This design was run with a modified .lib file in place of the original IHP SG13G2 PDK's. Gate delays, capacitances and power were changed (see the excerpt below), so these are not the results of the original IHP SG13G2. The PDK's .lef, .gds and wire RC files are unchanged.

### src/rtl/gpu_bus_pkg.sv
// rtl/gpu_bus_pkg.sv - shared types and default sizing for the GPU interconnect bus scheduler
package gpu_bus_pkg;

    typedef enum logic {
        ARB_IDLE = 1'b0,
        ARB_BUSY = 1'b1
    } arb_state_e;

    localparam int BUS_NUM_MASTERS    = 4;
    localparam int BUS_MAX_BURST      = 8;
    localparam int BUS_TIMEOUT_CYCLES = 64;

endpackage

### src/rtl/rr_priority_picker.sv
// rtl/rr_priority_picker.sv - combinational round-robin pick starting at ptr, skipping excluded requesters
module rr_priority_picker #(
    parameter int N     = 4,
    parameter int IDX_W = 2
) (
    input  logic [N-1:0]     req,
    input  logic [IDX_W-1:0] ptr,
    input  logic [N-1:0]     exclude,
    output logic             valid,
    output logic [N-1:0]     onehot,
    output logic [IDX_W-1:0] index
);

    logic [N-1:0] cand;

    assign cand = req & ~exclude;

    always_comb begin
        int j;
        valid  = 1'b0;
        onehot = '0;
        index  = '0;
        j      = 0;
        for (int i = 0; i < N; i++) begin
            // ptr is always below N, so one subtraction is enough to wrap
            j = int'(ptr) + i;
            if (j >= N) j = j - N;
            if (!valid && cand[j]) begin
                valid     = 1'b1;
                onehot[j] = 1'b1;
                index     = IDX_W'(j);
            end
        end
    end

endmodule

### src/rtl/bus_scheduler.sv
// rtl/bus_scheduler.sv - registered round-robin bus owner with burst limit and hung-slave timeout
module bus_scheduler
    import gpu_bus_pkg::*;
#(
    parameter int NUM_MASTERS    = BUS_NUM_MASTERS,
    parameter int MAX_BURST      = BUS_MAX_BURST,
    parameter int TIMEOUT_CYCLES = BUS_TIMEOUT_CYCLES,
    parameter int IDX_W          = (NUM_MASTERS > 1) ? $clog2(NUM_MASTERS) : 1
) (
    input  logic                   clk,
    input  logic                   rst_n,
    input  logic [NUM_MASTERS-1:0] i_requests,
    input  logic [NUM_MASTERS-1:0] i_lock,
    input  logic                   i_slave_done,
    output logic [NUM_MASTERS-1:0] o_grants,
    output logic                   o_grant_valid,
    output logic [IDX_W-1:0]       o_grant_index,
    output logic                   o_timeout,
    output logic [IDX_W-1:0]       o_timeout_index
);

    localparam int BEAT_W = $clog2(MAX_BURST) + 1;
    localparam int TO_W   = (TIMEOUT_CYCLES > 1) ? $clog2(TIMEOUT_CYCLES) : 1;

    arb_state_e        state;
    logic [IDX_W-1:0]  owner;
    logic [IDX_W-1:0]  rr_ptr;
    logic [BEAT_W-1:0] beat_cnt;
    logic [TO_W-1:0]   to_cnt;

    logic              owner_req;
    logic [IDX_W-1:0]  next_ptr;
    logic              release_now;
    logic              timeout_now;
    logic              keep_done;

    logic [IDX_W-1:0]       pick_ptr;
    logic [NUM_MASTERS-1:0] pick_excl;
    logic                   pick_valid;
    logic [NUM_MASTERS-1:0] pick_onehot;
    logic [IDX_W-1:0]       pick_index;

    assign owner_req     = i_requests[owner];
    assign next_ptr      = (owner == IDX_W'(NUM_MASTERS - 1)) ? '0 : owner + 1'b1;
    assign o_grant_index = owner;

    // While busy the picker is only consulted on release, so aim it past the current owner
    assign pick_ptr  = (state == ARB_BUSY) ? next_ptr : rr_ptr;
    assign pick_excl = (state == ARB_BUSY) ? o_grants : '0;

    rr_priority_picker #(
        .N     (NUM_MASTERS),
        .IDX_W (IDX_W)
    ) u_picker (
        .req     (i_requests),
        .ptr     (pick_ptr),
        .exclude (pick_excl),
        .valid   (pick_valid),
        .onehot  (pick_onehot),
        .index   (pick_index)
    );

    always_comb begin
        release_now = 1'b0;
        timeout_now = 1'b0;
        keep_done   = 1'b0;
        if (state == ARB_BUSY) begin
            if (!owner_req) begin
                release_now = 1'b1;
            end else if (i_slave_done) begin
                if (!i_lock[owner] || beat_cnt == BEAT_W'(MAX_BURST - 1)) release_now = 1'b1;
                else                                                      keep_done   = 1'b1;
            end else if (to_cnt == TO_W'(TIMEOUT_CYCLES - 1)) begin
                release_now = 1'b1;
                timeout_now = 1'b1;
            end
        end
    end

    always_ff @(posedge clk or negedge rst_n) begin
        if (!rst_n) begin
            state           <= ARB_IDLE;
            owner           <= '0;
            rr_ptr          <= '0;
            beat_cnt        <= '0;
            to_cnt          <= '0;
            o_grants        <= '0;
            o_grant_valid   <= 1'b0;
            o_timeout       <= 1'b0;
            o_timeout_index <= '0;
        end else begin
            o_timeout <= 1'b0;
            case (state)
                ARB_IDLE: begin
                    if (pick_valid) begin
                        state         <= ARB_BUSY;
                        owner         <= pick_index;
                        o_grants      <= pick_onehot;
                        o_grant_valid <= 1'b1;
                        beat_cnt      <= '0;
                        to_cnt        <= '0;
                    end
                end
                ARB_BUSY: begin
                    if (release_now) begin
                        rr_ptr   <= next_ptr;
                        beat_cnt <= '0;
                        to_cnt   <= '0;
                        if (timeout_now) begin
                            o_timeout       <= 1'b1;
                            o_timeout_index <= owner;
                        end
                        if (pick_valid) begin
                            owner    <= pick_index;
                            o_grants <= pick_onehot;
                        end else if (!owner_req) begin
                            state         <= ARB_IDLE;
                            owner         <= '0;
                            o_grants      <= '0;
                            o_grant_valid <= 1'b0;
                        end
                        // else: sole requester is re-granted with fresh counters
                    end else if (keep_done) begin
                        beat_cnt <= beat_cnt + 1'b1;
                        to_cnt   <= '0;
                    end else begin
                        to_cnt <= to_cnt + 1'b1;
                    end
                end
                default: state <= ARB_IDLE;
            endcase
        end
    end

endmodule

### config.mk
export PLATFORM = ihp-sg13g2
export DESIGN_NAME = bus_scheduler
export DESIGN_NICKNAME = d
export VERILOG_FILES = /design/src/rtl/gpu_bus_pkg.sv /design/src/rtl/rr_priority_picker.sv /design/src/rtl/bus_scheduler.sv
export SDC_FILE = /design/constraint.sdc
export NUM_CORES = 1
export LEC_CHECK = 0
export BUFFER_PORTS_ARGS = -buffer_cell sg13g2_buf_2
export CAP_MARGIN = 30
export CORE_UTILIZATION = 36
export CTS_BUF_LIST = sg13g2_buf_8
export DETAILED_ROUTE_END_ITERATION = 12
export LIB_FILES = /design/modified/sg13g2_stdcell_typ_1p20V_25C.lib
export PLACE_DENSITY = 0.65
export SLEW_MARGIN = 15
export SYNTH_ARGS = -nofsm -noshare
export SYNTH_HDL_FRONTEND = slang
export SYNTH_SLANG_ARGS = --single-unit
### constraint.sdc
create_clock -name clk -period 2.75 [get_ports clk]
set_clock_uncertainty 0.05 [all_clocks]
set_input_delay 0.55 -clock clk [delete_from_list [all_inputs] [get_ports clk]]
set_output_delay 0.55 -clock clk [all_outputs]
set_load 0.01 [all_outputs]
### ihp-sg13g2_excerpts/config.mk
# Some lines of ihp-sg13g2/config.mk
# The design's config.mk overrides what is set with ?=.
export DONT_USE_CELLS += \
sg13g2_lgcp_1 \
sg13g2_sighold \
sg13g2_slgcp_1 \
sg13g2_dfrbp_2
export IO_PLACER_V ?= Metal2
export IO_PLACER_H ?= Metal3
export CORE_MARGIN ?= 17.5
export PLACE_DENSITY ?= 0.65
export MIN_ROUTING_LAYER    ?= Metal2
export MAX_ROUTING_LAYER    ?= Metal5
### ihp-sg13g2_excerpts/tech.lef
# Some lines of ihp-sg13g2/lef/sg13g2_tech.lef
LAYER Metal2
  TYPE ROUTING ;
  DIRECTION VERTICAL ;
  PITCH 0.48 ;
  WIDTH 0.20 ;
END Metal2
LAYER Metal3
  TYPE ROUTING ;
  DIRECTION HORIZONTAL ;
  PITCH 0.42 ;
  WIDTH 0.20 ;
END Metal3
LAYER Metal4
  TYPE ROUTING ;
  DIRECTION VERTICAL ;
  PITCH 0.48 ;
  WIDTH 0.20 ;
END Metal4
LAYER Metal5
  TYPE ROUTING ;
  DIRECTION HORIZONTAL ;
  PITCH 0.42 ;
  WIDTH 0.20 ;
END Metal5
# Some lines of ihp-sg13g2/lef/sg13g2_stdcell.lef
SITE CoreSite
  CLASS CORE ;
  SIZE 0.48 BY 3.78 ;
END CoreSite
### ihp-sg13g2_excerpts/setRC.tcl
# Some lines of ihp-sg13g2/setRC.tcl
# Resistance in kohm and capacitance in pF, per um of wire. Final timing uses extracted values instead.
set_layer_rc -layer Metal2 -resistance 2.53519E-03 -capacitance 1.69121E-04
set_layer_rc -layer Metal3 -resistance 1.54329E-03 -capacitance 1.82832E-04
set_layer_rc -layer Metal4 -resistance 6.31424E-04 -capacitance 1.66454E-04
set_layer_rc -layer Metal5 -resistance 6.84051E-04 -capacitance 8.57431E-05
set_wire_rc -signal -resistance 2.07259E-03 -capacitance 1.73072E-04
set_wire_rc -clock -resistance 2.48603E-03 -capacitance 1.44812E-04
### ihp-sg13g2_excerpts/modified/cells.lib
/* modified .lib (not the original values) */
/* An excerpt, not the whole library; the values are the modified ones that the flow read. It holds,
   for a selection of cell families, the type with the most total area after synthesis (run 1). It
   also covers part of the worst setup path after synthesis (run 1). Delay tables are given for some
   arcs of that path, cut to the rows and columns near its slews and loads. Of an arc's conditions,
   only those that set its delay on the path are kept. The other tables are samples, cut to their
   first index points. Other cells, attributes and tables are omitted. */
/* /design/modified/sg13g2_stdcell_typ_1p20V_25C.lib (modified) */
library (sg13g2_stdcell_typ_1p20V_25C) {
  delay_model : table_lookup;
  capacitive_load_unit (1,pf);
  leakage_power_unit : "1pW";
  time_unit : "1ns";
  voltage_unit : "1V";
  nom_voltage : 1.2;
  power_lut_template (POWER_7x7ds1) {
    variable_1 : input_transition_time;
    variable_2 : total_output_net_capacitance;
  }
  lu_table_template (TIMING_DELAY_7x7ds1) {
    variable_1 : input_net_transition;
    variable_2 : total_output_net_capacitance;
  }
  power_lut_template (passive_POWER_7x1ds1) {
    variable_1 : input_transition_time;
  }
  cell (sg13g2_a21oi_1) {
    area : 9.072;
    cell_leakage_power : 165.992;
    pin (Y) {
      direction : "output";
      function : "!((A1*A2)+B1)";
      max_capacitance : 0.3;
    }
    pin (A1) {
      direction : "input";
      capacitance : 0.00355643;
    }
    pin (A2) {
      direction : "input";
      capacitance : 0.0035984;
    }
    pin (B1) {
      direction : "input";
      capacitance : 0.00339638;
    }
  }
  cell (sg13g2_a22oi_1) {
    area : 10.8486;
    pin (Y) {
      direction : "output";
      function : "!((A1*A2)+(B1*B2))";
      max_capacitance : 0.3;
      timing () {
        related_pin : "B2";
        timing_sense : negative_unate;
        timing_type : combinational;
        when : "(A1 * !A2)";
        cell_rise (TIMING_DELAY_7x7ds1) {
          index_1 ("0.174, 0.3294, 0.6408");
          index_2 ("0.001, 0.0234, 0.039");
          values ( \
            "0.123664, 0.327983, 0.447589", \
            "0.154959, 0.406438, 0.537125", \
            "0.197231, 0.526489, 0.686025" \
          );
        }
      }
    }
    pin (A1) {
      direction : "input";
      capacitance : 0.00366226;
    }
    pin (A2) {
      direction : "input";
      capacitance : 0.00365291;
    }
    pin (B1) {
      direction : "input";
      capacitance : 0.00358469;
    }
    pin (B2) {
      direction : "input";
      capacitance : 0.00355816;
    }
  }
  cell (sg13g2_and2_1) {
    area : 9.072;
    cell_leakage_power : 97.7031;
    pin (X) {
      direction : "output";
      function : "(A*B)";
      max_capacitance : 0.3;
      timing () {
        related_pin : "A";
        timing_sense : positive_unate;
        timing_type : combinational;
        cell_rise (TIMING_DELAY_7x7ds1) {
          index_1 ("0.0186, 0.0966, 0.174");
          index_2 ("0.001, 0.0234, 0.039");
          values ( \
            "0.0729272, 0.14859, 0.196664", \
            "0.108336, 0.18507, 0.233059", \
            "0.131572, 0.209215, 0.257453" \
          );
        }
      }
    }
    pin (A) {
      direction : "input";
      capacitance : 0.0031782;
    }
    pin (B) {
      direction : "input";
      capacitance : 0.00317015;
    }
  }
  cell (sg13g2_buf_4) {
    area : 14.5152;
    pin (X) {
      direction : "output";
      function : "A";
      max_capacitance : 1.2;
      timing () {
        related_pin : "A";
        timing_sense : positive_unate;
        timing_type : combinational;
        cell_rise (TIMING_DELAY_7x7ds1) {
          index_1 ("0.0186, 0.0966, 0.174");
          index_2 ("0.001, 0.0936");
          values ( \
            "0.125427, 0.259255", \
            "0.199235, 0.335157", \
            "0.251462, 0.391761" \
          );
        }
      }
    }
    pin (A) {
      direction : "input";
      capacitance : 0.00525705;
    }
  }
  cell (sg13g2_buf_8) {
    area : 23.5872;
    cell_leakage_power : 547.225;
    pin (X) {
      direction : "output";
      function : "A";
      max_capacitance : 2.4;
    }
    pin (A) {
      direction : "input";
      capacitance : 0.0121634;
    }
  }
  cell (sg13g2_dfrbpq_1) {
    area : 48.9888;
    cell_leakage_power : 398.202;
    pin (Q) {
      direction : "output";
      function : "IQ";
      max_capacitance : 0.3;
      timing () {
        related_pin : "CLK";
        timing_sense : non_unate;
        timing_type : rising_edge;
        cell_rise (TIMING_DELAY_7x7ds1) {
          index_1 ("0.0186, 0.0966, 0.174");
          index_2 ("0.001, 0.0234");
          values ( \
            "0.196953, 0.279161", \
            "0.244293, 0.327225", \
            "0.276636, 0.359415" \
          );
        }
      }
    }
    pin (CLK) {
      direction : "input";
      capacitance : 0.00315744;
      internal_power () {
        rise_power (passive_POWER_7x1ds1) {
          index_1 ("0.0186, 0.0966, 0.174");
          values ( \
            "0.00729089, 0.00703593, 0.00705335" \
          );
        }
      }
    }
    pin (D) {
      direction : "input";
      capacitance : 0.00161837;
    }
    pin (RESET_B) {
      direction : "input";
      capacitance : 0.00579879;
    }
    ff (IQ,IQN) {
      clear : "RESET_B'";
      clocked_on : "CLK";
      next_state : "D";
    }
  }
  cell (sg13g2_inv_1) {
    area : 5.4432;
    cell_leakage_power : 53.5527;
    pin (Y) {
      direction : "output";
      function : "!(A)";
      max_capacitance : 0.3;
      timing () {
        related_pin : "A";
        timing_sense : negative_unate;
        timing_type : combinational;
        cell_rise (TIMING_DELAY_7x7ds1) {
          index_1 ("0.0186, 0.0966, 0.174");
          index_2 ("0.001, 0.0234");
          values ( \
            "0.0289962, 0.119705", \
            "0.0561651, 0.179604", \
            "0.0697376, 0.227052" \
          );
        }
      }
    }
    pin (A) {
      direction : "input";
      capacitance : 0.00344094;
    }
  }
  cell (sg13g2_mux2_1) {
    area : 18.144;
    cell_leakage_power : 278.363;
    pin (X) {
      direction : "output";
      function : "(!S*A0)+(S*A1)";
      max_capacitance : 0.3;
      timing () {
        related_pin : "S";
        timing_sense : negative_unate;
        timing_type : combinational;
        when : "(A0 * !A1)";
        cell_fall (TIMING_DELAY_7x7ds1) {
          index_1 ("0.0966, 0.174");
          index_2 ("0.001, 0.0234");
          values ( \
            "0.319905, 0.442674", \
            "0.359475, 0.482025" \
          );
        }
      }
      internal_power () {
        related_pin : "S";
        rise_power (POWER_7x7ds1) {
          index_1 ("0.0186, 0.0966, 0.174");
          index_2 ("0.001, 0.0234, 0.039");
          values ( \
            "0.008986, 0.0093628, 0.00939002", \
            "0.00889558, 0.00925326, 0.00931108", \
            "0.00886469, 0.00915228, 0.00921327" \
          );
        }
      }
    }
    pin (A0) {
      direction : "input";
      capacitance : 0.00314202;
    }
    pin (A1) {
      direction : "input";
      capacitance : 0.00325961;
    }
    pin (S) {
      direction : "input";
      capacitance : 0.00570685;
    }
  }
  cell (sg13g2_nand2_1) {
    area : 7.2576;
    cell_leakage_power : 93.4324;
    pin (Y) {
      direction : "output";
      function : "!(A*B)";
      max_capacitance : 0.3;
      timing () {
        related_pin : "A";
        timing_sense : negative_unate;
        timing_type : combinational;
        cell_rise (TIMING_DELAY_7x7ds1) {
          index_1 ("0.0186, 0.0966");
          index_2 ("0.001, 0.0234");
          values ( \
            "0.0281703, 0.107707", \
            "0.0541949, 0.160596" \
          );
        }
      }
      internal_power () {
        related_pin : "B";
        rise_power (POWER_7x7ds1) {
          index_1 ("0.0186, 0.0966, 0.174");
          index_2 ("0.001, 0.0234");
          values ( \
            "0.00147698, 0.00158869", \
            "0.00136147, 0.00148561", \
            "0.00144956, 0.00143892" \
          );
        }
      }
    }
    pin (A) {
      direction : "input";
      capacitance : 0.00323224;
    }
    pin (B) {
      direction : "input";
      capacitance : 0.00333549;
    }
  }
  cell (sg13g2_nor2b_1) {
    area : 9.072;
    cell_leakage_power : 105.509;
    pin (Y) {
      direction : "output";
      function : "!(A+!B_N)";
      max_capacitance : 0.3;
    }
    pin (A) {
      direction : "input";
      capacitance : 0.00377129;
    }
    pin (B_N) {
      direction : "input";
      capacitance : 0.00292305;
    }
  }
  cell (sg13g2_nor4_1) {
    area : 10.8864;
    pin (Y) {
      direction : "output";
      function : "!(A+B+C+D)";
      max_capacitance : 0.3;
      timing () {
        related_pin : "A";
        timing_sense : negative_unate;
        timing_type : combinational;
        cell_rise (TIMING_DELAY_7x7ds1) {
          index_1 ("0.0186, 0.0966, 0.174");
          index_2 ("0.001, 0.0234, 0.039");
          values ( \
            "0.148314, 0.489731, 0.724442", \
            "0.180686, 0.523101, 0.758406", \
            "0.202255, 0.547817, 0.783588" \
          );
        }
      }
    }
    pin (A) {
      direction : "input";
      capacitance : 0.00385291;
    }
    pin (B) {
      direction : "input";
      capacitance : 0.00387387;
    }
    pin (C) {
      direction : "input";
      capacitance : 0.00383431;
    }
    pin (D) {
      direction : "input";
      capacitance : 0.00365404;
    }
  }
  cell (sg13g2_o21ai_1) {
    area : 9.072;
    cell_leakage_power : 173.497;
    pin (Y) {
      direction : "output";
      function : "!((A1+A2)*B1)";
      max_capacitance : 0.3;
      timing () {
        related_pin : "A2";
        timing_sense : negative_unate;
        timing_type : combinational;
        cell_fall (TIMING_DELAY_7x7ds1) {
          index_1 ("0.0966, 0.174, 0.3294, 0.6408");
          index_2 ("0.001, 0.0234");
          values ( \
            "0.116372, 0.313858", \
            "0.140005, 0.367633", \
            "0.167961, 0.454229", \
            "0.196983, 0.584842" \
          );
        }
      }
    }
    pin (A1) {
      direction : "input";
      capacitance : 0.00431558;
    }
    pin (A2) {
      direction : "input";
      capacitance : 0.00427597;
    }
    pin (B1) {
      direction : "input";
      capacitance : 0.00410833;
    }
  }
  cell (sg13g2_or3_1) {
    area : 12.7008;
    cell_leakage_power : 132.896;
    pin (X) {
      direction : "output";
      function : "(A+B+C)";
      max_capacitance : 0.3;
      timing () {
        related_pin : "A";
        timing_sense : positive_unate;
        timing_type : combinational;
        cell_rise (TIMING_DELAY_7x7ds1) {
          index_1 ("0.0186, 0.0966");
          index_2 ("0.001, 0.0234, 0.039");
          values ( \
            "0.0716576, 0.146739, 0.195257", \
            "0.117041, 0.192559, 0.241033" \
          );
        }
      }
    }
    pin (A) {
      direction : "input";
      capacitance : 0.00272394;
    }
    pin (B) {
      direction : "input";
      capacitance : 0.00265401;
    }
    pin (C) {
      direction : "input";
      capacitance : 0.00252323;
    }
  }
  cell (sg13g2_xor2_1) {
    area : 14.5152;
    cell_leakage_power : 218.084;
    pin (X) {
      direction : "output";
      function : "(A^B)";
      max_capacitance : 0.3;
      timing () {
        related_pin : "A";
        timing_sense : non_unate;
        timing_type : combinational;
        cell_rise (TIMING_DELAY_7x7ds1) {
          index_1 ("0.0186, 0.0966");
          index_2 ("0.001, 0.0234");
          values ( \
            "0.0634243, 0.20592", \
            "0.0943268, 0.241668" \
          );
        }
      }
    }
    pin (A) {
      direction : "input";
      capacitance : 0.00574527;
    }
    pin (B) {
      direction : "input";
      capacitance : 0.00513561;
    }
  }
}
(results with the modified .lib)
### Word-level counts from Yosys, hierarchy flattened

Cells that the tools add are included.

| word-level totals | value |
|---|---|
| flip-flop bits (word level) | 23 |
| bits of input ports | 11 |
| output and inout bits | 10 |
| word-level logic and storage cells | 150 |

| cells by class | value |
|---|---|
| $add $sub $neg | 10 |
| magnitude comparators | 13 |
| equal/unequal tests | 9 |
| mux-type cells | 86 |
| bitwise gates (word level) | 6 |
| reductions and logical operators | 17 |

Operators with widths:

| kind | number |
|---|---|
| >= comparator 32 x 1 -> 1 bit, second input constant | 4 |
| < comparator 32 x 4 -> 1 bit, second input constant | 4 |
| 2-to-1 mux 32 bit | 4 |
| >= comparator 32 x 4 -> 1 bit, second input constant | 3 |
| subtractor 32 x 4 -> 32 bit, second input constant | 3 |
| 2-to-1 mux 4 bit | 12 |
| 2-to-1 mux 1 bit | 41 |
| 2-to-1 mux 2 bit | 10 |
| 2-to-1 mux 6 bit | 3 |
| one-hot mux 4 bit (2 select lines) | 2 |
| binary-select mux 1 bit (select 2 bit) | 6 |
| OR 4 bit | 3 |
| one-hot mux 6 bit (2 select lines) | 1 |
| demux 1 bit (select 2 bit) | 4 |
| logical AND 1 bit | 7 |
| adder 2 x 2 -> 3 bit, second input constant | 2 |
| adder 6 x 1 -> 6 bit, second input constant | 1 |
| == test 6 bit, second input constant | 1 |
| != test 2 bit, second input constant | 3 |
| AND reduction 3 bit | 2 |
| adder 4 x 1 -> 4 bit, second input constant | 1 |
| bitwise AND 4 bit | 1 |
| == test 4 x 3 -> 1 bit, second input constant | 1 |
| logical NOT 1 bit | 4 |
| other kinds (16) | 18 |

### Longest topological paths before layout

Gate-level depths: netlist (run 1).

| logic depth | value |
|---|---|
| depth in word-level cells | 21 |
| depth in mapped cells | 7 |

### Modules after synthesis

Synthesis (run 1) repeated with hierarchy kept, for this count alone.

| second synthesis, totals | value |
|---|---|
| cells, all modules | 169 |
| area total of the unflattened synthesis | 2,540.0 um2 |

By module, submodules not included:

| module | times used | cells an instance | area each (um2) | seq. area each (um2) |
|---|---|---|---|---|
| bus_scheduler | 1 | 135 | 2,211.7 | 1,126.7 |
| rr_priority_picker | 1 | 34 | 328.3 | 0.0 |

### Worst setup path before layout (run 1)

OpenSTA, ideal clock, no wires.

| path | value |
|---|---|
| path type | in2reg |
| start point | in i_requests[0] |
| end point | reg owner[1], in the netlist o_grant_index[1] |
| arrival time | 1,951 ps |
| data required time | 2,530 ps |
| setup slack | 579 ps |
| stages | 5 |
| buffers on the path | 1 |
| path through | nor4_1 > o21ai_1 > a22oi_1 > buf_4 > mux2_1 |

| between the ends | value |
|---|---|
| longest elaborated chain between the ends | 17 |
| elaborated cells on any way between the ends | 39 |
| classes of those cells | eq/ne (3); mux (28); bitwise (1); reduce/logical (7) |

Ends and longest elaborated chain:

| item | RTL line | RTL |
|---|---|---|
| start: declaration | bus_scheduler.sv:12 | `input logic [NUM_MASTERS-1:0] i_requests,` |
| bitwise AND 4 bit | rr_priority_picker.sv:16 | `assign cand = req & ~exclude;` |
| binary-select mux 1 bit (select 2 bit) | rr_priority_picker.sv:28 | `if (!valid && cand[j]) begin` |
| 2-to-1 mux 1 bit (implied by the code) (2 in series) | rr_priority_picker.sv:28 |  |
| 2-to-1 mux 1 bit | rr_priority_picker.sv:28 |  |
| logical NOT 1 bit | rr_priority_picker.sv:28 |  |
| logical AND 1 bit | rr_priority_picker.sv:28 |  |
| 2-to-1 mux 1 bit | rr_priority_picker.sv:28 |  |
| logical NOT 1 bit | rr_priority_picker.sv:28 |  |
| logical AND 1 bit | rr_priority_picker.sv:28 |  |
| 2-to-1 mux 1 bit | rr_priority_picker.sv:28 |  |
| logical NOT 1 bit | rr_priority_picker.sv:28 |  |
| logical AND 1 bit | rr_priority_picker.sv:28 |  |
| 2-to-1 mux 2 bit or 2-to-1 mux 1 bit (tied branches) | rr_priority_picker.sv:28 |  |
| 2-to-1 mux 2 bit | bus_scheduler.sv:113 | `if (pick_valid) begin` |
| 2-to-1 mux 2 bit | bus_scheduler.sv:105 | `if (release_now) begin` |
| one-hot mux 2 bit (2 select lines) | bus_scheduler.sv:93 | `case (state)` |
| end signal: assignment | bus_scheduler.sv:97 | `owner <= pick_index;` |
| end signal: assignment | bus_scheduler.sv:114 | `owner <= pick_index;` |
| end: declaration | bus_scheduler.sv:26 | `logic [IDX_W-1:0] owner;` |

Several ways; a longest one is shown, not always the timed one. The select of a mux whose other input is x is not followed.
A chain may end at the register's enable or synchronous reset.

### Worst setup path after layout (run 1)

| path | value |
|---|---|
| start point | reg owner[0], in the netlist o_grant_index[0] |
| end point | reg o_grants[0] |

| between the ends | value |
|---|---|
| longest elaborated chain between the ends | 21 |
| elaborated cells on any way between the ends | 86 |
| classes of those cells | add/sub (8); order compare (12); eq/ne (4); mux (46); bitwise (3); reduce/logical (13) |

Ends and longest elaborated chain:

| item | RTL line | RTL |
|---|---|---|
| parallel branches: the longest is 21 deep, another holds subtractor 32 x 4 -> 32 bit | - |  |
| end signal: assignment | bus_scheduler.sv:98 | `o_grants <= pick_onehot;` |
| end signal: assignment | bus_scheduler.sv:115 | `o_grants <= pick_onehot;` |
| end: declaration | bus_scheduler.sv:15 | `output logic [NUM_MASTERS-1:0] o_grants,` |

Parallel ways; which one is timed is not known. The select of a mux whose other input is x is not followed.

### Use of the excerpt's cells after synthesis (run 1)

Instances and area:

| cell | number | area of all instances (um2) |
|---|---|---|
| dfrbpq_1 | 23 | 1,126.7 |
| mux2_1 | 11 | 199.6 |
| nand2_1 | 18 | 130.6 |
| o21ai_1 | 14 | 127.0 |
| a21oi_1 | 12 | 108.9 |
| nor2b_1 | 9 | 81.6 |
| a22oi_1 | 7 | 75.9 |
| and2_1 | 8 | 72.6 |
| xor2_1 | 2 | 29.0 |
| inv_1 | 5 | 27.2 |
| buf_8 | 1 | 23.6 |
| nor4_1 | 2 | 21.8 |
| buf_4 | 1 | 14.5 |
| or3_1 | 1 | 12.7 |
| types not in the excerpt (14) | 42 | 479.0 |
| total | 156 | 2,530.8 |

### Slew, load and delay along the worst setup path after synthesis (run 1)

OpenSTA, ideal clock, no wires.

| start of the path | value |
|---|---|
| path type | in2reg |
| arrival at the input port | 0.5500 ns |

Arc by arc:

| cell | arc | edge in and out | input transition (ns) | output load (pF) | arc delay (ns) |
|---|---|---|---|---|---|
| nor4_1 | A->Y | fall->rise | 0.0000 | 0.0110 | 0.2929 |
| o21ai_1 | A2->Y | rise->fall | 0.3093 | 0.0137 | 0.3219 |
| a22oi_1 | B2->Y | fall->rise | 0.2296 | 0.0055 | 0.1791 |
| buf_4 | A->X | rise->rise | 0.1454 | 0.0346 | 0.2824 |
| mux2_1 | S->X | rise->fall | 0.0984 | 0.0016 | 0.3243 |

| end of the path | value |
|---|---|
| arrival time | 1.9506 ns |
| data required time | 2.5298 ns |
| setup slack | 0.5792 ns |

(results with the modified .lib)
==> results.toml, run 1 <==
[detailed_routing]
drt_iter0_drc = 88
wl_metal2_um = 2540
wl_metal4_um = 360
wl_metal3_um = 1980
wire_per_inst_um = 26.0
wl_um = 4880
vias_per_cell = 6.85
drtPass1Iterations = 4
via_count = 1288
drc = 0
antenna_left = 0

[sta]
period_share = 0.873
max_freq_mhz = 417
whs_ns = 0.320
slew_violations = 0
tns_ns = 0
tightest_slew_ns = 0.534
rsz0062_at_grt = "no"
hold_viol = 0
layout_min_cycle_time_ns = 2.40
maxSlewHeadroom = 0.787
setup_viol_count_final = 0
drv_fanout = 0

[global_routing]
grt_usage = 0.0489
antenna_found_initial = 0
grt_start_max_net_pins = 9
grt_pass1_wl_um = 7700
grt_overflow = 0
grt_pass1_vias = 1262

[power_and_ir_drop]
combPwrFrac = 0.407
leakage_nw = 288
p_int_mw = 0.669
clockPowerShare = 0.184
p_switching_mw = 0.427
power_mw = 1.10
power_per_cell_area_nw_per_um2 = 384
switching_share = 0.390
ir_drop_mv = 4.70
seq_power_share = 0.409

[clock_tree]
clock_tree.buffer_depth = 2
cts_sinks = 23
clkLatencyLatePin_ns = 0.29
cts_setup_buffers = 0
postCtsHoldBufs = 0
cts_buffers = 5
cts_tree = "built"
htree_levels = 2
cts-root-buf = "buf_8"
cts.clk_slew.worst_paths_ns = 0.05
cts.repair.resized = 0

[yosys]
synth_top_area_share = 0.445
synth.area.top_cells = "dfrbpq_1, mux2_1, nand2_1, o21ai_1, a21oi_1"
yosysWarnings = 1
seq_area_frac_synth = 0.445
synth.cell_area_um2 = 2530
postSynthAreaPerCell_um2 = 16.2
synth_cell_types = 28
yosysTopAreaCell = "dfrbpq_1"
synthCells = 156
syn_nets = 167
synth-seq-cells = 23

[final_layout]
diodes = 0
drive_gt1_frac = 0.138
area_delta_synth_final_pct = 12.8
fin_nets = 200
fillCellCount = 417

[placement]
hpwl_um = 3900
place_congestion = 0.527
port_buffers = 20

[floorplanning]
dieArea_um2 = 14100
ioPinCount = 21
coreArea_um2 = 6630
num_rows = 21
initial_core_util = 0.382
die_h_um = 119
die_w_um = 119
taps = 0

[setup_path]
required_ns = 2.83
startpoint_type = "flip-flop"
critPathArrivalTime_ns = 2.48
crit_path_end_kind = "flip-flop"
cp_max_fo = 8
crit_type = "reg2reg"

[hold_path]
holdCritPathClass = "reg2reg"

[run]
drv_cap = 0

[outcome]
status = "finished clean"
[cell usage after synthesis]
| master | number |
|---|---|
| a21o_1 | 3 |
| a21oi_1 | 12 |
| a221oi_1 | 4 |
| a22oi_1 | 7 |
| and2_1 | 8 |
| and4_1 | 1 |
| buf_1 | 1 |
| buf_2 | 1 |
| buf_4 | 1 |
| buf_8 | 1 |
| dfrbpq_1 | 23 |
| inv_1 | 5 |
| mux2_1 | 11 |
| mux4_1 | 2 |
| nand2_1 | 18 |
| nand2_2 | 1 |
| nand2b_1 | 6 |
| nand3_1 | 7 |
| nand3b_1 | 1 |
| nand4_1 | 3 |
| nor2_1 | 4 |
| nor2b_1 | 9 |
| nor3_1 | 7 |
| nor4_1 | 2 |
| o21ai_1 | 14 |
| or2_1 | 1 |
| or3_1 | 1 |
| xor2_1 | 2 |
[worst max-delay path: stages (launching register included)]
cell and delay [ns]:
dfrbpq_1 0.40, mux4_1 0.56, nand2_2 0.24, a22oi_1 0.51, mux2_1 0.48
[sequential cells by signal, summed over array words and instances, names as in the netlist]
| signal | cells |
|---|---|
| o_grant_index | 2 |
| beat_cnt | 4 |
| o_timeout_index | 2 |
| state | 1 |
| o_grants | 4 |
| rr_ptr | 2 |
| o_grant_valid | 1 |
| o_timeout | 1 |
| to_cnt | 6 |
[cell usage in the layout (no fill, tap or decap), types with 8 or more instances in the layout]
cell,Yosys,layout
o21ai_1,14,14
dfrbpq_1,23,23
nor2b_1,9,9
buf_2,1,20
nand2_1,18,18
and2_1,8,8
mux2_1,11,11
buf_1,1,10
a21oi_1,12,12
[power by group through the flow]
stage / Combinational, mW / Sequential [mW] / Clock, mW
finish: 0.446 / 0.448 / 0.202
global route: 0.488 / 0.457 / 0.222
CTS: 0.441 / 0.447 / 0.209
detailed placement: 0.440 / 0.452 / 0
global placement: 0.430 / 0.452 / 0
floorplan: 0.343 / 0.435 / 0
[through the flow]
step                worst slack (ns)  cell area [µm²]  std cells   util
CTS                            0.344             2850        188  0.430
finish                         0.350             2850        188  0.430
global placement               0.167             2730        182  0.412
global route                   0.147             2850        188  0.430
detailed placement            0.0605             2730        182  0.412
floorplan                      0.579             2530        156      -
[cell type report]
| cell class | count | area, µm² | share of cell area |
|---|---|---|---|
| clock inverter | 1 | 5.44 | 0.00191 |
| timing repair buffer | 30 | 254 | 0.0890 |
| inverter | 5 | 27.2 | 0.00954 |
| clock buffer | 5 | 118 | 0.0413 |
| sequential | 23 | 1130 | 0.395 |
| multi-input combinational | 124 | 1320 | 0.463 |
[layer usage]
metal   share of wire  GRT usage  vias up
Metal2           0.52      0.124      583
Metal5              0          0        -
Metal1              -          -      648
Metal3           0.41     0.0704       57
Metal4          0.074    0.00873        0
[path summary, 6_finish.rpt]
path                                        from          endpoint  slack [ns]  cells after the start
max in group asynchronous                  rst_n  o_grant_index[1]        1.53                      2
worst max-delay path            o_grant_index[0]       o_grants[0]        0.35                      4
worst max register to register  o_grant_index[0]       o_grants[0]        0.35                      4
worst min register to register       beat_cnt[3]       beat_cnt[3]        0.32                      1
min in group asynchronous                  rst_n         to_cnt[5]        0.53                      1
worst min-delay path                 beat_cnt[3]       beat_cnt[3]        0.32                      1
[logic make-up (layout without fill, tap and decap cells)]
| logic type | Yosys count | in the layout | share of synthesized area |
|---|---|---|---|
| and+or+nand+nor | 69 | 69 | 0.241 |
| AOI/OAI and AO/OA | 40 | 40 | 0.161 |
| DFF | 23 | 23 | 0.445 |
| muxes | 13 | 13 | 0.109 |
| buffers and inverters | 9 | 41 | 0.0323 |
| xor gates and xnor gates | 2 | 2 | 0.0115 |
No activity file was read; power rests on OpenSTA's default activity.
==> run 2: changes to the inputs <==
--- a/config.mk
+++ b/config.mk
@@ -12,6 +12,7 @@
 export DETAILED_ROUTE_END_ITERATION = 12
 export LIB_FILES = /design/modified/sg13g2_stdcell_typ_1p20V_25C.lib
 export PLACE_DENSITY = 0.65
+export RECOVER_POWER = 50
 export SLEW_MARGIN = 15
 export SYNTH_ARGS = -nofsm -noshare
 export SYNTH_HDL_FRONTEND = slang
(results with the modified .lib)
==> run 2 against run 1 <==
  * Critical path depth unchanged
  * Fmax decreased by 0.12%
  * Flip-flop and latch count unchanged
  * First-iteration DRC count decreased by 32%
  * Largest cell class unchanged
  * Highest routed layer unchanged
==> results.toml, run 2 (same netlist as run 1, synthesis figures left out) <==
[global_routing]
grt_usage = 0.0489
use_metal2 = 0.124
grt-busiest-layer = "Metal2"
antenna_found_initial = 0
grt_pass1_wl_um = 7700
use_metal3 = 0.0704
grt_pass1_vias = 1262
grt_start_max_net_pins = 9
grt_overflow = 0
grt_util_metal4 = 0.00873

[clock_tree]
cts.clk_slew.worst_paths_ns = 0.05
cts.repair.resized = 0
postCtsHoldBufs = 0
clkLatencyLatePin_ns = 0.29
cts_tree = "built"
htree_levels = 2
cts_setup_buffers = 0
cts-root-buf = "buf_8"
cts_buffers = 5
clock_tree.buffer_depth = 2
cts_sinks = 23

[detailed_routing]
wl_um = 4890
vias_per_cell = 6.86
drt_iter0_drc = 60
wire_per_inst_um = 26.0
via_count = 1290
antenna_left = 0
drtPass1Iterations = 4
drc = 0

[final_layout]
largest_register_ffs = 6
drive_gt1_frac = 0.106
fin_cells = 188
fillCellCount = 415
final_cell_mix = "dfrbpq_1, nand2_1, buf_1, o21ai_1, buf_2"
fin_nets = 200
area_delta_synth_final_pct = 12.3
final_core_utilization = 0.429
top_register = "to_cnt"
final_common_cell = "dfrbpq_1"
top_regs = "to_cnt (6), beat_cnt (4), o_grants (4)"
diodes = 0

[power_and_ir_drop]
clockPowerShare = 0.185
p_int_mw = 0.667
seq_power_share = 0.409
p_switching_mw = 0.428
switching_share = 0.391
ir_drop_mv = 4.73
combPwrFrac = 0.407
leakage_nw = 289
power_per_cell_area_nw_per_um2 = 385

[sta]
layout_min_cycle_time_ns = 2.40
slew_violations = 0
rsz0062_at_grt = "no"
period_share = 0.874
fin_ws_ns = 0.347
hold_viol = 0
drv_fanout = 0
maxSlewHeadroom = 0.787
whs_ns = 0.320
tns_ns = 0
tightest_slew_ns = 0.534
max_freq_mhz = 416
setup_viol_count_final = 0

[setup_path]
slowest_delay_ns = 0.57
cpMaxStageDelayCell = "mux4_1"
crit_type = "reg2reg"
critPathArrivalTime_ns = 2.49
cp_max_fo = 8
crit_buf_inv = 0
crit_path_end_kind = "flip-flop"
r2r-end = "o_grants[0]"
crit_family = "multiplexers"
r2r_start = "o_grant_index[0]"
crit_chain = "mux4_1, nand2_2, a22oi_1, mux2_1"
required_ns = 2.83
startpoint_type = "flip-flop"
r2r_slack_ns = 0.35
cp.depth = 4
ff2ff_path_depth = 4

[placement]
port_buffers = 20
hpwl_um = 3900
post-place-ws_ns = 0.0605
dp.cells = 182
place_congestion = 0.527

[hold_path]
holdPathStages = 1
holdPathEnd = "beat_cnt[3]"
hp-start = "beat_cnt[3]"
holdCritPathClass = "reg2reg"

[floorplanning]
coreArea_um2 = 6630
die_h_um = 119
initial_core_util = 0.382
num_rows = 21
dieArea_um2 = 14100
ioPinCount = 21
taps = 0
die_w_um = 119

[run]
drv_cap = 0

[outcome]
status = "finished clean"
[run 2: changes by cell type in the layout (fill, tap and decap cells not counted)]
cell	change
buf_2	-6
buf_1	+6
[run 2: power by group through the flow]
stage          Sequential [mW]  Combinational, mW  Clock, mW
6_report                 0.447              0.445      0.202
5_1_grt                  0.457              0.486      0.222
4_1_cts                  0.447              0.441      0.209
3_5_place_dp             0.452              0.440          0
3_3_place_gp             0.452              0.430          0
2_1_floorplan            0.435              0.343          0
[run 2: how the worst max path moves through the flow]
stage                           startpoint               end  slack (ns)
final                     o_grant_index[0]       o_grants[0]        0.35
after global routing         i_requests[0]       o_grants[0]        0.15
after CTS                 o_grant_index[0]       o_grants[0]        0.34
after detailed placement     i_requests[0]       o_grants[0]        0.06
after global placement       i_requests[0]       o_grants[3]        0.17
after floorplan              i_requests[0]  o_grant_index[1]        0.58
[run 2: per-layer routing]
metal   share of wire  vias up  routed length, µm
Metal1              -      649                  -
Metal2           0.52      582               2520
Metal3           0.41       59               1990
Metal4          0.078        0                380
Metal5              0        -                  0
[run 2: area by class of cell]
cell class                 instances  area (µm²)  area share
clock buffer                       5         118      0.0415
clock inverter                     1        5.44     0.00191
inverter                           5        27.2     0.00957
multi-input combinational        124        1320       0.465
sequential                        23        1130       0.396
timing repair buffer              30         243      0.0855
[run 2: worst reg2reg max path: stages, from the launching register on]
cell and delay [ns]:
dfrbpq_1 0.40, mux4_1 0.57, nand2_2 0.24, a22oi_1 0.51
mux2_1 0.49
[run 2: through the flow]
step | area [µm²] | power, mW
final | 2840 | 1.09
after global routing | 2840 | 1.17
after CTS | 2850 | 1.10
after detailed placement | 2730 | 0.892
after global placement | 2730 | 0.882
after floorplan | 2530 | 0.777
==> run 3: changes to the inputs <==
--- a/config.mk
+++ b/config.mk
@@ -5,13 +5,13 @@
 export SDC_FILE = /design/constraint.sdc
 export NUM_CORES = 1
 export LEC_CHECK = 0
-export BUFFER_PORTS_ARGS = -buffer_cell sg13g2_buf_2
 export CAP_MARGIN = 30
-export CORE_UTILIZATION = 36
+export CORE_UTILIZATION = 30
 export CTS_BUF_LIST = sg13g2_buf_8
 export DETAILED_ROUTE_END_ITERATION = 12
+export DONT_BUFFER_PORTS = 1
 export LIB_FILES = /design/modified/sg13g2_stdcell_typ_1p20V_25C.lib
-export PLACE_DENSITY = 0.65
+export PLACE_DENSITY = 0.54
 export RECOVER_POWER = 50
 export SLEW_MARGIN = 15
 export SYNTH_ARGS = -nofsm -noshare
(results with the modified .lib)
==> run 3 against run 2 <==
  * Cell area shrank 7.0%
  * Die area is 14% higher
  * Non-clock buffer count down 24
  * Critical endpoint is now o_grants[3]
  * Largest power group unchanged
  * Highest routed layer unchanged
==> results.toml, run 3 (same netlist as run 1, synthesis figures left out) <==
[floorplanning]
die_w_um = 127
taps = 0
initial_core_util = 0.319
dieArea_um2 = 16100
coreArea_um2 = 7930
ioPinCount = 21
num_rows = 23
die_h_um = 127

[global_routing]
use_metal3 = 0.0658
grt_pass1_vias = 1195
use_metal2 = 0.111
antenna_found_initial = 0
grt_overflow = 0
grt_start_max_net_pins = 24
grt_util_metal4 = 0.000887
grt_usage = 0.0429
grt_pass1_wl_um = 7620
grt-busiest-layer = "Metal2"

[sta]
hold_viol = 0
slew_violations = 0
layout_min_cycle_time_ns = 2.42
tns_ns = 0
period_share = 0.879
tightest_slew_ns = 0.503
whs_ns = 0.317
maxSlewHeadroom = 0.800
fin_ws_ns = 0.332
rsz0062_at_grt = "no"
max_freq_mhz = 414
drv_fanout = 0
setup_viol_count_final = 0

[setup_path]
crit_path_end_kind = "flip-flop"
crit_type = "reg2reg"
cp_max_fo = 8
required_ns = 2.84
startpoint_type = "flip-flop"
critPathArrivalTime_ns = 2.50

[clock_tree]
clock_tree.buffer_depth = 2
cts.clk_slew.worst_paths_ns = 0.05
cts_sinks = 23
cts_setup_buffers = 0
cts_tree = "built"
cts_buffers = 5
cts.repair.resized = 0
cts-root-buf = "buf_8"
htree_levels = 2
postCtsHoldBufs = 0
clkLatencyLatePin_ns = 0.29

[placement]
post-place-ws_ns = 0.336
hpwl_um = 3780
port_buffers = 0
place_congestion = 0.607
postPlaceCellArea_um2 = 2520

[final_layout]
drive_gt1_frac = 0.0366
design_area_um2 = 2640
diodes = 0
area_delta_synth_final_pct = 4.44
seq_area_um2 = 1130
final_common_cell = "dfrbpq_1"
top_regs = "to_cnt (6), beat_cnt (4), o_grants (4)"
multi_input_area_um2 = 1320
top_register = "to_cnt"
fillCellCount = 520
fin_nets = 176
largest_register_ffs = 6
final_cell_mix = "dfrbpq_1, nand2_1, o21ai_1, a21oi_1, mux2_1"

[detailed_routing]
antenna_left = 0
via_count = 1171
drt_iter0_drc = 44
wl_um = 4800
vias_per_cell = 7.14
wire_per_inst_um = 29.3
drtPass1Iterations = 4
drc = 0

[outcome]
status = "finished clean"

[power_and_ir_drop]
clockPowerShare = 0.189
power_per_cell_area_nw_per_um2 = 401
leakage_nw = 402
seq_power_share = 0.432
ir_drop_mv = 2.17
p_switching_mw = 0.409
p_int_mw = 0.650
combPwrFrac = 0.379
switching_share = 0.386
power_mw = 1.06

[run]
drv_cap = 0

[hold_path]
holdCritPathClass = "in2async"
-- run 3: cell count changes in the layout (fill, tap and decap cells not counted), sizes merged --
cell	delta
buf	-24
-- run 3: power groups by stage --
| stage | clock (mW) | combinational [mW] | sequential [mW] |
|---|---|---|---|
| finish | 0.201 | 0.402 | 0.458 |
| global route | 0.219 | 0.445 | 0.472 |
| CTS | 0.205 | 0.400 | 0.463 |
| detailed placement | 0 | 0.399 | 0.466 |
| global placement | 0 | 0.388 | 0.464 |
| floorplan | 0 | 0.343 | 0.435 |
-- run 3: cell type report --
cell class	count	area share
multi-input combinational	124	0.500
sequential	23	0.426
clock buffer	5	0.0446
timing repair buffer	6	0.0165
inverter	5	0.0103
clock inverter	1	0.00206
-- run 3: final timing paths --
check,slack (ns),depth (start not counted),to,startpoint
min,0.32,0,to_cnt[3],rst_n
min in group clk,0.32,1,beat_cnt[3],beat_cnt[3]
max,0.33,4,o_grants[3],o_grant_index[0]
max reg2reg,0.33,4,o_grants[3],o_grant_index[0]
max in group asynchronous,2.29,0,beat_cnt[0],rst_n
min reg2reg,0.32,1,beat_cnt[3],beat_cnt[3]
-- run 3: layer usage --
metal	wire length, µm	up-vias
Metal3	2030	28
Metal5	0	-
Metal1	-	602
Metal2	2680	541
Metal4	95	0
-- run 3: worst max-delay path, stage by stage (launching register included) --
cell and delay (ns):
dfrbpq_1 0.43, mux4_1 0.58, nand2_2 0.23, a22oi_1 0.49
mux2_1 0.47
-- run 3: per-stage QoR --
step / std cells / utilization
after floorplan: 156 / -
after global placement: 158 / 0.318
after detailed placement: 158 / 0.318
after CTS: 164 / 0.333
after global routing: 164 / 0.333
final: 164 / 0.333
